==> src/rtl/sc1_uart_loader.sv <==
// UART byte-stream frame decoder producing SoC write transactions.
// Optional checksum byte enabled by defining UART_LOADER_CHECKSUM_EN.
module sc1_uart_loader #(
  parameter int         ADDR_BYTES     = 4,
  parameter int         DATA_BYTES     = 4,
  parameter int         TIMEOUT_CYCLES = 4096,
  parameter logic [7:0] START_BYTE     = 8'haa,
  parameter logic [7:0] END_BYTE       = 8'h55
) (
  input  logic                    clk,
  input  logic                    reset,
  input  logic [7:0]              rx_data,
  input  logic                    rx_valid,
  output logic                    wr_valid,
  input  logic                    wr_ready,
  output logic [ADDR_BYTES*8-1:0] wr_addr,
  output logic [DATA_BYTES*8-1:0] wr_data,
  output logic                    frame_err,
  output logic [7:0]              err_count,
  output logic                    busy
);

  localparam int TW = $clog2(TIMEOUT_CYCLES);

`ifdef UART_LOADER_CHECKSUM_EN
  typedef enum logic [2:0] {
    S_IDLE, S_ADDR, S_DATA, S_CSUM, S_END, S_OUT
  } state_t;
  logic [7:0] csum;
`else
  typedef enum logic [2:0] {
    S_IDLE, S_ADDR, S_DATA, S_END, S_OUT
  } state_t;
`endif

  state_t        state;
  logic [2:0]    idx;
  logic [TW-1:0] tcnt;
  logic          in_frame;

  assign in_frame = (state != S_IDLE) && (state != S_OUT);

  always_ff @(posedge clk or negedge reset) begin
    if (!reset) begin
      state     <= S_IDLE;
      idx       <= '0;
      tcnt      <= '0;
      wr_valid  <= 1'b0;
      wr_addr   <= '0;
      wr_data   <= '0;
      frame_err <= 1'b0;
      busy      <= 1'b0;
`ifdef UART_LOADER_CHECKSUM_EN
      csum      <= '0;
`endif
    end else begin
      frame_err <= 1'b0;
      unique case (state)
        S_IDLE: begin
          if (rx_valid && rx_data == START_BYTE) begin
            state <= S_ADDR;
            busy  <= 1'b1;
            idx   <= '0;
            tcnt  <= '0;
`ifdef UART_LOADER_CHECKSUM_EN
            csum  <= '0;
`endif
          end
        end
        S_ADDR: begin
          if (rx_valid) begin
            wr_addr[8*idx +: 8] <= rx_data;
`ifdef UART_LOADER_CHECKSUM_EN
            csum <= csum ^ rx_data;
`endif
            if (idx == 3'(ADDR_BYTES-1)) begin
              idx   <= '0;
              state <= S_DATA;
            end else begin
              idx <= idx + 3'd1;
            end
          end
        end
        S_DATA: begin
          if (rx_valid) begin
            wr_data[8*idx +: 8] <= rx_data;
`ifdef UART_LOADER_CHECKSUM_EN
            csum <= csum ^ rx_data;
`endif
            if (idx == 3'(DATA_BYTES-1)) begin
              idx <= '0;
`ifdef UART_LOADER_CHECKSUM_EN
              state <= S_CSUM;
`else
              state <= S_END;
`endif
            end else begin
              idx <= idx + 3'd1;
            end
          end
        end
`ifdef UART_LOADER_CHECKSUM_EN
        S_CSUM: begin
          if (rx_valid) begin
            if (rx_data == csum) begin
              state <= S_END;
            end else begin
              state     <= S_IDLE;
              busy      <= 1'b0;
              frame_err <= 1'b1;
            end
          end
        end
`endif
        S_END: begin
          if (rx_valid) begin
            if (rx_data == END_BYTE) begin
              state    <= S_OUT;
              wr_valid <= 1'b1;
            end else begin
              state     <= S_IDLE;
              busy      <= 1'b0;
              frame_err <= 1'b1;
            end
          end
        end
        S_OUT: begin
          // Bytes arriving while a write is pending are dropped.
          if (rx_valid) frame_err <= 1'b1;
          if (wr_ready) begin
            wr_valid <= 1'b0;
            state    <= S_IDLE;
            busy     <= 1'b0;
          end
        end
      endcase

      if (in_frame) begin
        if (rx_valid) begin
          tcnt <= '0;
        end else if (tcnt == TW'(TIMEOUT_CYCLES-1)) begin
          tcnt      <= '0;
          state     <= S_IDLE;
          busy      <= 1'b0;
          frame_err <= 1'b1;
        end else begin
          tcnt <= tcnt + 1'b1;
        end
      end
    end
  end

  always_ff @(posedge clk or negedge reset) begin
    if (!reset) begin
      err_count <= '0;
    end else if (frame_err && err_count != 8'hff) begin
      err_count <= err_count + 8'd1;
    end
  end

endmodule
==> config.mk <==
export PLATFORM = ihp-sg13g2
export DESIGN_NAME = sc1_uart_loader
export DESIGN_NICKNAME = d
export VERILOG_FILES = /design/src/rtl/sc1_uart_loader.sv
export SDC_FILE = /design/constraint.sdc
export NUM_CORES = 1
export LEC_CHECK = 0
export ABC_AREA = 0
export BUFFER_PORTS_ARGS = -buffer_cell sg13g2_buf_2
export CORE_UTILIZATION = 55
export DETAILED_ROUTE_END_ITERATION = 10
export MAX_ROUTING_LAYER = Metal4
export PLACE_DENSITY = 0.83
export SYNTH_ARGS = -nofsm -noshare
export SYNTH_HDL_FRONTEND = slang
export SYNTH_SLANG_ARGS = --single-unit
==> constraint.sdc <==
create_clock -name clk -period 3.5 [get_ports clk]
set_input_delay 0.875 -clock clk [delete_from_list [all_inputs] [get_ports clk]]
set_output_delay 0.875 -clock clk [all_outputs]
set_load 0.01 [all_outputs]
# Word-level counts from Yosys, hierarchy flattened
# Index checks and enable logic that the tools add are counted.
# W data, S select, Z words.
# totals
register_bits,93
word_cells,87
input_bits,12
out_inout_bits,75
# op_classes
n_reduce_logical,15
n_shift,2
eq_ne,15
n_addsub,4
mux,42
# op_table
operator,count
$bwmux W32,2
$mux W12,5
$mux W3,14
$neg A6 Y34,1
$shift A8 B34 Y32 const A,1
$shiftx A8 B34 Y32,1
$mux W1,16
$pmux W3 S5,1
$add A12 B1 Y12 const B,1
$eq A12 B12 Y1 const B,1
$eq A3 B2 Y1 const B,3
$add A8 B1 Y8 const B,1
$eq A8 B7 Y1 const B,1
$eq A8 B8 Y1 const B,1
$ne A2 B2 Y1 const B,4
$ne A8 B8 Y1 const B,1
$reduce_bool A2 Y1,4
$pmux W3 S2,1
$reduce_and A2 Y1,3
$pmux W1 S2,2
$reduce_and A4 Y1,1
$add A3 B1 Y3 const B,1
$eq A3 B1 Y1 const B,1
$eq A3 B3 Y1 const B,1
other kinds (8),10

# Depth between registers and ports, before layout
# Gate-level depths: netlist (run 1).
# logic_depth
word_depth,7
ltp_mapped,6
mapped_depth_nobuf,4

# Worst setup path after synthesis (run 1)
# No wires, ideal clock.
# synth_timing
path_kind,input to register
from,input port rx_data[1]
to,register tcnt[1]
setup_slack_ps,1738
arrival_ps,1639
stages,6
t_required_ps,3376
path_cell_list,buf_2 > nand2_1 > nor4_2 > a21o_1 > buf_2 > a21oi_1
# synth_between
elab_chain_cells,4
# synth_lines
element,line_no,source
start: declaration,12,"input logic [7:0] rx_data,"
$eq A8 B8 Y1,60,if (rx_valid && rx_data == START_BYTE) begin
$logic_and A1 B1 Y1,60,
$reduce_bool A2 Y1 (no source line),n/a,
$reduce_and A2 Y1 (no source line),n/a,
end signal: assignment,147,tcnt <= tcnt + 1'b1;
end: declaration,38,logic [TW-1:0] tcnt;
# No other way between the ends.
# A chain may end at the register's enable or synchronous reset.

# Worst setup path after layout (run 1)
# layout_timing
from,input port rx_data[2]
to,register tcnt[5]
# The elaborated chain is that of the path after synthesis.

==> results of run 1 <==
-- worst max path at each step --
| stage | from | endpoint | slack, ns | depth (start not counted) |
|---|---|---|---|---|
| final | rx_data[2] | tcnt[5] | 1.75 | 6 |
| after global routing | rx_data[2] | tcnt[5] | 1.67 | 6 |
| after detailed placement | rx_data[2] | tcnt[5] | 1.40 | 6 |
| after global placement | rx_data[2] | tcnt[5] | 1.44 | 6 |
| after CTS | rx_data[2] | tcnt[1] | 1.75 | 6 |
| after floorplan | rx_data[1] | tcnt[1] | 1.74 | 6 |
-- cells in the final DEF (no fill, tap or decap), drive strengths merged, types with 4 or more instances in the layout --
master,synthesis,layout
a21o,10,10
a21oi,19,19
a22oi,5,5
and2,5,5
buf,22,137
dfrbpq,93,93
inv,17,20
mux2,73,73
nand2,13,13
nand2b,10,10
nand3,9,9
nand3b,5,5
nand4,4,4
nor2,11,11
nor3,12,12
nor4,11,11
o21ai,8,8
or2,7,7
-- sequential cells by signal, indices dropped and copies added, names as in the netlist --
signal / count
wr_addr: 32
wr_data: 32
tcnt: 12
err_count: 8
idx: 3
state: 3
busy: 1
frame_err: 1
wr_valid: 1
-- logic make-up (layout without fill, tap and decap cells) --
family	after synthesis	count (layout)	synth area share [%]
flip-flops	93	93	58.75
buffers and inverters	39	157	4.446
AO/OA/AOI/OAI	45	45	6.128
AND/OR/NAND/NOR	98	98	13.03
multiplexers	73	73	17.08
XOR/XNOR	3	3	0.5615
-- power by group through the flow --
stage / sequential, mW / combinational, mW / clock, mW
after floorplan: 2.20 / 0.464 / 0
after global placement: 2.17 / 0.852 / 0
after detailed placement: 2.18 / 0.874 / 0
after CTS: 2.17 / 0.883 / 0.608
after global routing: 2.20 / 0.948 / 0.646
final: 2.17 / 0.871 / 0.601
-- routing by layer --
metal	routed length (um)	up-vias
Metal3	6087	59
Metal4	311	0
Metal1	-	1555
Metal2	7901	1423
Metal5	0	-
-- cell type report --
cell class                      count  area, um2
Fill cell                         614       4899
Timing Repair Buffer              120       1027
Multi-Input combinational cell    219       2854
Clock buffer                       17      391.9
Sequential cell                    93       4556
Inverter                           17      92.53
Clock inverter                      3      16.33
-- metrics by stage --
step,instances,worst slack (ns),power [mW],hold WS (ns)
6_report,469,1.751,3.638,0.2890
5_1_grt,469,1.670,3.794,0.3235
4_1_cts,469,1.754,3.661,0.2930
3_5_place_dp,449,1.397,3.057,0.2836
3_3_place_gp,449,1.438,3.019,0.2778
2_1_floorplan,351,1.738,2.665,0.2817
-- cells in the mapped netlist --
cell type  count  area (um2)
a21o_1        10       127.0
a21oi_1       18       163.3
a21oi_2        1       14.52
a221oi_1       3       43.55
a22oi_1        5       54.24
and2_1         5       45.36
and3_1         3       38.10
and4_1         3       43.55
buf_1          8       58.06
buf_16         1       45.36
buf_2          9       81.65
buf_4          3       43.55
buf_8          1       23.59
dfrbpq_1      93        4556
inv_1         17       92.53
mux2_1        73        1325
nand2_1       12       87.09
nand2_2        1       10.89
nand2b_1      10       90.72
nand3_1        9       81.65
nand3b_1       5       63.50
nand4_1        4       43.55
nor2_1        11       79.83
nor2b_1        2       18.14
nor3_1        11       99.79
nor3_2         1       16.33
nor4_1         5       54.43
nor4_2         6       130.6
o21ai_1        8       72.58
or2_1          7       63.50
or4_1          3       43.55
xnor2_1        3       43.55
-- worst reg2reg max path: cells and delay by family, from the launching register on --
family / cells / stage delay, ns
multiplexers: 1 / 0.27
AND/OR/NAND/NOR: 2 / 0.73
flip-flops: 1 / 0.27
==> impl_results.md, run 1 <==
* Netlist cell types at 32
* Clock input transition at the sequential cells of the worst setup and hold paths at 0.03 ns
* Failing checks: fanout limit
* Antenna Nets Post-Route at 0
* Hold path start: wr_valid
* Sequential share of power at 59.5%
* CTS tree: built
* Int Power at 2.796 mW
* # setup viols final at 0
* H-tree depth reported by CTS at 4
* Critical path, cell by cell: buf_2, buf_1, nand2b_1, nor4_2, a21o_1, a21oi_1
* Final Cycle Share at 49.98%
* RD Place Congestion at 0.5865
* Synth warn at 1
* Metal3 usage at 12.52%
* Total negative slack at 0 ns
* Num ports at 87
* Syn nets at 363
* Pwr dens at 407.0 nW/um2
* Hold Path End: wr_valid
* Average size of a mapped cell at 22.09 um2
* Worst Path Arrival at 1.96 ns
* Slowest CP cell: nor4_2
* Outcome: finished with violations
* Root buffer cell: buf_4
* Seq/Total Area, Yosys at 58.75%
* Slowest Stage Delay on Critical Path at 0.37 ns
* Post-Route WL at 14.30 mm
* Drc violations at 0
* Antenna violations before repair at 0
* Slew @ Worst Pin at 0.5858 ns
* CP max FO at 8
* Worst skew pair latency at 0.33 ns
* Util after Layout at 64.59%
* Vias per cell at 6.475
* Fin nets at 480
* Final instance area at 8938 um2
* Synth Register Bits at 93
* Inserted Clock Buffers at 17
* Clk_skew at 0.003695 ns
* Tap Cells at 0
* Post-cts sizing count at 0
* Reg-to-reg startpoint: state[1]
* Max-fanout violation count at 1
* Setup Fix Bufs, Post-CTS at 0
* Net Sw Frac at 23.14%
* Clock share of power at 16.5%
* CTS Hold Bufs at 0
* Core Region at 13840 um2
* Hold depth at 2
* DR vias at 3037
* Max Cap Viol at 0
* Vias in the first global route at 3113
* CTS Buffer Depth at 2
* Drt wl/cell at 30.49 um
* Ant diodes at 0
* Clock sinks at 93
* Std-Cell Rows at 31
* Endpoint class of the critical path: register
* Setup CP Type: primary input to register
* Post-Synthesis Cells at 351
* Initial drt markers at 184
* Die X at 153.7 um
* Reg2reg end: wr_data[3]
* Crit path buf inv count at 2
* Layer with the highest usage: Metal2
* Rel. slew slack at 76.64%
* GRT Residual Overflow at 0
* Logic pwr share at 23.9%
* Worst path required time at 3.71 ns
* Reg2reg path depth at 3
* First-pass DRT Iterations at 4
* Pin count of the biggest net entering global routing at 17
* Final HPWL DP at 11.04 mm
* Synth-to-Final Area Change at 15.25%
* Metal2 Track Usage GR at 21.93%
* RSZ-0062 raised after global routing: false
* First-pass GRT wire length at 22.33 mm
* IO Port Bufs at 86
* Startpoint Class: primary input
* Initial core utilization at 56.05%
* Reg2Reg Setup Slack at 2.11 ns
* Post-layout min period at 1.749 ns
* Die height at 153.7 um
* Share of post-route cells with drive strength above 1 at 23.88%
* Net Sw Power at 841.8 uW
* Final Max Slew Viols at 0
* Area of the mapped netlist at 7755 um2
* Metal4 usage at 0%
* GRT Overall Usage at 11.58%
* Top cell family by delay on the critical path: simple AND/OR/NAND/NOR gates
* Worst VDD drop at 6325 uV
* Fmax at 571.6 MHz
* Post-placement cell area at 8529 um2
* Lkg Pwr at 371.1 nW
* Hold violation count in the final report at 0
* Die Area at 23640 um2
* Worst hold-check path type: register to register
(Power assumes the default switching activity.)
==> run 2, diff against run 1 <==
- CORE_UTILIZATION: 55 -> 50
- PLACE_DENSITY: 0.83 -> 0.8
- clock period: 3.5 -> 1.54 ns (I/O delays scaled with it)
==> run 2 against run 1 <==
The run still ends with fanout limit unresolved. Sequential cell count is the same. Cell area grew 1.1%. Critical path depth shrank 2. Count of clock-buffer cells in the layout is the same. Sequential power grew 130%. Clock power grew 130%. Utilization shrank 4.3 points. First-iteration DRC count grew 2.2%. Critical path type is now register to register. Largest cell class unchanged. Highest routed layer unchanged.
==> impl_results.md, run 2 (synthesis gave the netlist of run 1 again) <==
* Setup CP Type: register to register (was primary input to register)
* Initial drt markers at 188 (was 184)
* Die Area at 25450 um2 (was 23640 um2)
* Startpoint Class: register (was primary input)
* DR vias at 3079 (was 3037)
* Util after Layout at 60.32% (was 64.59%)
* Hold Path End: wr_valid (unchanged)
* Antenna violations before repair at 0 (unchanged)
* Post-cts sizing count at 0 (unchanged)
* Drc violations at 0 (unchanged)
* Setup Fix Bufs, Post-CTS at 0 (unchanged)
* IO Port Bufs at 86 (unchanged)
* Commonest non-fill, non-tap cell in the layout: dfrbpq_1 (unchanged)
* Share of post-route cells with drive strength above 1 at 24.79% (was 23.88%)
* Clock input transition at the sequential cells of the worst setup and hold paths at 0.04 ns (was 0.03 ns)
* Num ports at 87 (unchanged)
* # setup viols final at 0 (unchanged)
* Initial core utilization at 51.77% (was 56.05%)
* Hold violation count in the final report at 0 (unchanged)
* Worst hold-check path type: primary input to register (was register to register)
* Clock sinks at 93 (unchanged)
* Fin nets at 491 (was 480)
* Hold Slack at 0.1964 ns (was 0.2890 ns)
* CTS tree: built (unchanged)
* RD Place Congestion at 0.6729 (was 0.5865)
* Critical path, cell by cell: nand4_1, nor4_1, mux2_1, a21o_1 (was buf_2, buf_1, nand2b_1, nor4_2, a21o_1, a21oi_1)
* RSZ-0062 raised after global routing: false (unchanged)
* Antenna Nets Post-Route at 0 (unchanged)
* Hold depth at 2 (unchanged)
* Placed insts at 460 (was 449)
* Worst Path Arrival at 1.50 ns (was 1.96 ns)
* Die X at 159.5 um (was 153.7 um)
* H-tree depth reported by CTS at 4 (unchanged)
* Fillers at 733 (was 614)
* Std-Cell Rows at 32 (was 31)
* Worst path required time at 1.77 ns (was 3.71 ns)
* Total negative slack at 0 ns (unchanged)
* Final Max Slew Viols at 0 (unchanged)
* Final HPWL DP at 11.17 mm (was 11.04 mm)
* Reg2reg end: tcnt[11] (was wr_data[3])
* Slew @ Worst Pin at 0.3131 ns (was 0.5858 ns)
* Pwr dens at 916.9 nW/um2 (was 407.0 nW/um2)
* Reg area at 4556 um2 (unchanged)
* CP max FO at 6 (was 8)
* Pin count of the biggest net entering global routing at 17 (unchanged)
* Reg-to-reg startpoint: tcnt[0] (was state[1])
* Post-route insts no fill at 480 (was 469)
* Multi-input gate area at 2854 um2 (unchanged)
* Ant diodes at 0 (unchanged)
* Hold path start: wr_ready (was wr_valid)
* GRT Residual Overflow at 0 (unchanged)
* Endpoint class of the critical path: register (unchanged)
* GRT Overall Usage at 11.15% (was 11.58%)
* Worst VDD drop at 9766 uV (was 6325 uV)
* Final Cycle Share at 82.24%
* Commonest non-fill, non-tap cells in the layout: 93 x dfrbpq_1, 92 x buf_2, 73 x mux2_1 (was 93 x dfrbpq_1, 86 x buf_2, 73 x mux2_1)
* Slowest Stage Delay on Critical Path at 0.30 ns (was 0.37 ns)
* Max Cap Viol at 0 (unchanged)
* Worst skew pair latency at 0.34 ns (was 0.33 ns)
* Vias per cell at 6.415 (was 6.475)
* Vias in the first global route at 3235 (was 3113)
* Clk_skew at 0.008275 ns (was 0.003695 ns)
* Worst Setup SP: tcnt[0] (was rx_data[2])
* Lkg Pwr at 431.6 nW (was 371.1 nW)
* CTS Buffer Depth at 2 (unchanged)
* Outcome: finished with violations (unchanged)
* Max-fanout violation count at 1 (unchanged)
* Reg2Reg Setup Slack at 0.27 ns (was 2.11 ns)
* Root buffer cell: buf_4 (unchanged)
* Drt wl/cell at 30.33 um (was 30.49 um)
* Tap Cells at 0 (unchanged)
* Pwr Total at 8.285 mW (was 3.638 mW)
* Inserted Clock Buffers at 17 (unchanged)
* Core Region at 14980 um2 (was 13840 um2)
* First-pass DRT Iterations at 4 (unchanged)
* First-pass GRT wire length at 23.25 mm (was 22.33 mm)
* Synth-to-Final Area Change at 16.52% (was 15.25%)
* Post-layout min period at 1.266 ns
* Die height at 159.5 um (was 153.7 um)
* Reg2reg path depth at 4 (was 3)
* Failing checks: fanout limit (unchanged)
* Slowest CP cell: nand4_1 (was nor4_2)
* Fmax at 789.6 MHz
* Post-Route WL at 14.56 mm (was 14.30 mm)
* CTS Hold Bufs at 0 (unchanged)
* Largest registers: wr_addr x32, wr_data x32, tcnt x12 (unchanged)
* Rel. slew slack at 87.51% (was 76.64%)
==> run 2: metrics by stage <==
| step | instance area [um2] | worst slack, ns |
|---|---|---|
| after CTS | 9036 | 0.2702 |
| final | 9036 | 0.2735 |
| after global routing | 9036 | 0.1496 |
| after detailed placement | 8627 | 0.1507 |
| after floorplan | 7755 | 0.2675 |
| after global placement | 8627 | 0.1605 |
==> run 2: worst max path at each step <==
stage	endpoint	slack, ns
5_1_grt	tcnt[11]	0.15
3_3_place_gp	tcnt[1]	0.16
4_1_cts	wr_data[30]	0.27
3_5_place_dp	tcnt[5]	0.15
2_1_floorplan	tcnt[1]	0.27
6_report	tcnt[11]	0.27
==> run 2: report_power, final <==
part,switching [mW],total [mW],internal [mW]
combinational,0.939,1.98,1.04
sequential,0.398,4.93,4.53
clock,0.584,1.37,0.790
==> run 2: final cells by class <==
type                    count  share of cell area (%)
clock buffers              17                   4.337
clock inverters             3                  0.1807
multi-input cells         219                   31.59
repair buffers            131                   12.45
flip-flops and latches     93                   50.42
inverters                  17                   1.024
==> run 2: routing by layer <==
metal | vias up | track usage, % | wire length, um
Metal1 | 1580 | - | -
Metal3 | 83 | 11.94 | 6309
Metal4 | 0 | 0 | 480
Metal2 | 1416 | 21.26 | 7769
Metal5 | - | - | 0
==> run 2: critical path: cells and delay by family, from the launching register on <==
family	cells	cell delay [ns]
flip-flops	1	0.24
AND/OR/NAND/NOR	2	0.60
multiplexers	1	0.22
AO/OA/AOI/OAI	1	0.10
==> run 3, diff against run 2 <==
- CORE_UTILIZATION: 50 -> 55
- PLACE_DENSITY: 0.8 -> 0.83
- clock period: 1.54 -> 1.2 ns (I/O delays scaled with it)
==> run 3 against run 2 <==
The run still ends with fanout limit unresolved. Cell area grew 3.5%. Setup slack lost 0.19 ns. Sequential share of layout area shrank 1.7 points. Global-route usage grew 0.76 points. Combinational power grew 36%. Maximum frequency grew 13%. Via count grew 3.3%. Sequential cell count is the same.
==> impl_results.md, run 3 (synthesis gave the netlist of run 1 again) <==
* Hold depth at 2 (unchanged)
* Critical path, cell by cell: nand2_1, nor4_1, buf_4, mux2_1 (was nand4_1, nor4_1, mux2_1, a21o_1)
* Reg-to-reg startpoint: idx[1] (was tcnt[0])
* Vias per cell at 6.351 (was 6.415)
* Clock sinks at 93 (unchanged)
* GRT Overall Usage at 11.91% (was 11.15%)
* Die height at 153.7 um (was 159.5 um)
* Endpoint class of the critical path: register (unchanged)
* Clock input transition at the sequential cells of the worst setup and hold paths at 0.04 ns (about the same)
* # setup viols final at 0 (unchanged)
* Final Max Slew Viols at 0 (unchanged)
* Sequential share of power at 58.6% (was 59.5%)
* CTS tree: built (unchanged)
* Net Sw Frac at 23.38% (was 23.19%)
* Final HPWL DP at 11.49 mm (was 11.17 mm)
* Worst path required time at 1.41 ns (was 1.77 ns)
* Net Sw Power at 2.517 mW (was 1.921 mW)
* Post-cts sizing count at 0 (unchanged)
* Num ports at 87 (unchanged)
* Hold path start: wr_ready (unchanged)
* Root buffer cell: buf_4 (unchanged)
* CTS Hold Bufs at 0 (unchanged)
* Int Power at 8.249 mW (was 6.363 mW)
* Setup CP Type: register to register (unchanged)
* Startpoint Class: register (unchanged)
* H-tree depth reported by CTS at 4 (unchanged)
* Worst VDD drop at 8573 uV (was 9766 uV)
* Clock share of power at 16.5% (was 16.6%)
* Final Cycle Share at 93.02% (was 82.24%)
* Max-fanout violation count at 1 (unchanged)
* Post-Route WL at 14.91 mm (was 14.56 mm)
* Fmax at 895.9 MHz (was 789.6 MHz)
* Std-Cell Rows at 31 (was 32)
* Post-layout min period at 1.116 ns (was 1.266 ns)
* Slowest CP cell: nor4_1 (was nand4_1)
* Inserted Clock Buffers at 17 (unchanged)
* Fin nets at 512 (was 491)
* Antenna Nets Post-Route at 0 (unchanged)
* Logic pwr share at 25.0% (was 23.9%)
* Vias in the first global route at 3247 (was 3235)
* Reg2reg path depth at 4 (unchanged)
* Pin count of the biggest net entering global routing at 17 (unchanged)
* Worst skew pair latency at 0.33 ns (was 0.34 ns)
* First-pass GRT wire length at 22.87 mm (was 23.25 mm)
* Rel. slew slack at 90.01% (was 87.51%)
* Die X at 153.7 um (was 159.5 um)
* RD Place Congestion at 0.5907 (was 0.6729)
* Total negative slack at 0 ns (unchanged)
* Drc violations at 0 (unchanged)
* Outcome: finished with violations (unchanged)
* Commonest non-fill, non-tap cells in the layout: 93 x dfrbpq_1, 91 x buf_2, 73 x mux2_1 (was 93 x dfrbpq_1, 92 x buf_2, 73 x mux2_1)
* Tap Cells at 0 (unchanged)
* Synth-to-Final Area Change at 20.64% (was 16.52%)
* Pwr dens at 1151 nW/um2 (was 916.9 nW/um2)
* Reg2reg end: wr_data[30] (was tcnt[11])
* CP max FO at 8 (was 6)
* Core Region at 13840 um2 (was 14980 um2)
* Max Cap Viol at 0 (unchanged)
* Hold Path End: wr_valid (unchanged)
* Top cell family by delay on the critical path: simple AND/OR/NAND/NOR gates (unchanged)
* Clk_skew at 0.004379 ns (was 0.008275 ns)
* Commonest non-fill, non-tap cell in the layout: dfrbpq_1 (unchanged)
* GRT Residual Overflow at 0 (unchanged)
* Worst Path Arrival at 1.33 ns (was 1.50 ns)
* Hold violation count in the final report at 0 (unchanged)
* Die Area at 23640 um2 (was 25450 um2)
* Hold Slack at 0.1170 ns (was 0.1964 ns)
* Drt wl/cell at 29.75 um (was 30.33 um)
* Setup Fix Bufs, Post-CTS at 0 (unchanged)
* Reg2Reg Setup Slack at 0.08 ns (was 0.27 ns)
* DR vias at 3182 (was 3079)
* IO Port Bufs at 86 (unchanged)
* Crit path buf inv count at 1 (was 0)
* Slowest Stage Delay on Critical Path at 0.26 ns (was 0.30 ns)
* Ant diodes at 0 (unchanged)
* Initial drt markers at 174 (was 188)
* Largest registers: wr_addr x32, wr_data x32, tcnt x12 (unchanged)
* RSZ-0062 raised after global routing: false (unchanged)
* Failing checks: fanout limit (unchanged)
* CTS Buffer Depth at 2 (unchanged)
* Worst hold-check path type: primary input to register (unchanged)
* Initial core utilization at 56.05% (was 51.77%)
* Slew @ Worst Pin at 0.2506 ns (was 0.3131 ns)
* First-pass DRT Iterations at 4 (unchanged)
* Antenna violations before repair at 0 (unchanged)
* Lkg Pwr at 353.6 nW (was 431.6 nW)
* Share of post-route cells with drive strength above 1 at 25.95% (was 24.79%)
==> run 3: layer usage <==
layer   part of all wire (%)  wire, um  GRT usage [%]  up-vias
Metal3                    42      6324          12.55       78
Metal2                    54      8083          22.98     1480
Metal5                     0         0              -        -
Metal4                   3.3       498              0        0
Metal1                     -         -              -     1624
==> run 3: worst max-delay path by stage <==
stage                           from          end  slack (ns)  depth (start not counted)
final                         idx[1]  wr_data[30]        0.08                          4
after global routing         tcnt[5]     tcnt[10]        0.01                          5
after CTS                    tcnt[3]     tcnt[10]        0.07                          5
after detailed placement  rx_data[3]    frame_err       -0.07                          6
after global placement    rx_data[3]         busy       -0.08                          6
after floorplan           rx_data[1]      tcnt[1]        0.01                          6
==> run 3: final cells by class <==
type                       count  area [um2]
sequential                    93        4556
fill                         598        4482
multi-input combinational    219        2854
timing repair buffer         152        1444
clock buffer                  17       391.9
inverter                      17       92.53
clock inverter                 3       16.33
==> run 3: stage by stage <==
stage	std cells	setup WS (ns)	utilization [%]	instance area (um2)	total power, mW
after detailed placement	480	-0.07277	64.56	8932	9.044
after global routing	501	0.01321	67.61	9355	11.22
after CTS	500	0.07041	67.51	9341	10.83
after floorplan	351	0.01254	-	7755	7.774
after global placement	480	-0.07891	64.56	8932	8.915
final	501	0.08376	67.61	9355	10.77
==> run 3: power by group through the flow <==
| stage | clock network, mW | registers (mW) | logic [mW] |
|---|---|---|---|
| floorplan | 0 | 6.42 | 1.35 |
| global placement | 0 | 6.32 | 2.60 |
| detailed placement | 0 | 6.35 | 2.69 |
| CTS | 1.79 | 6.32 | 2.72 |
| global route | 1.90 | 6.41 | 2.91 |
| finish | 1.77 | 6.31 | 2.69 |
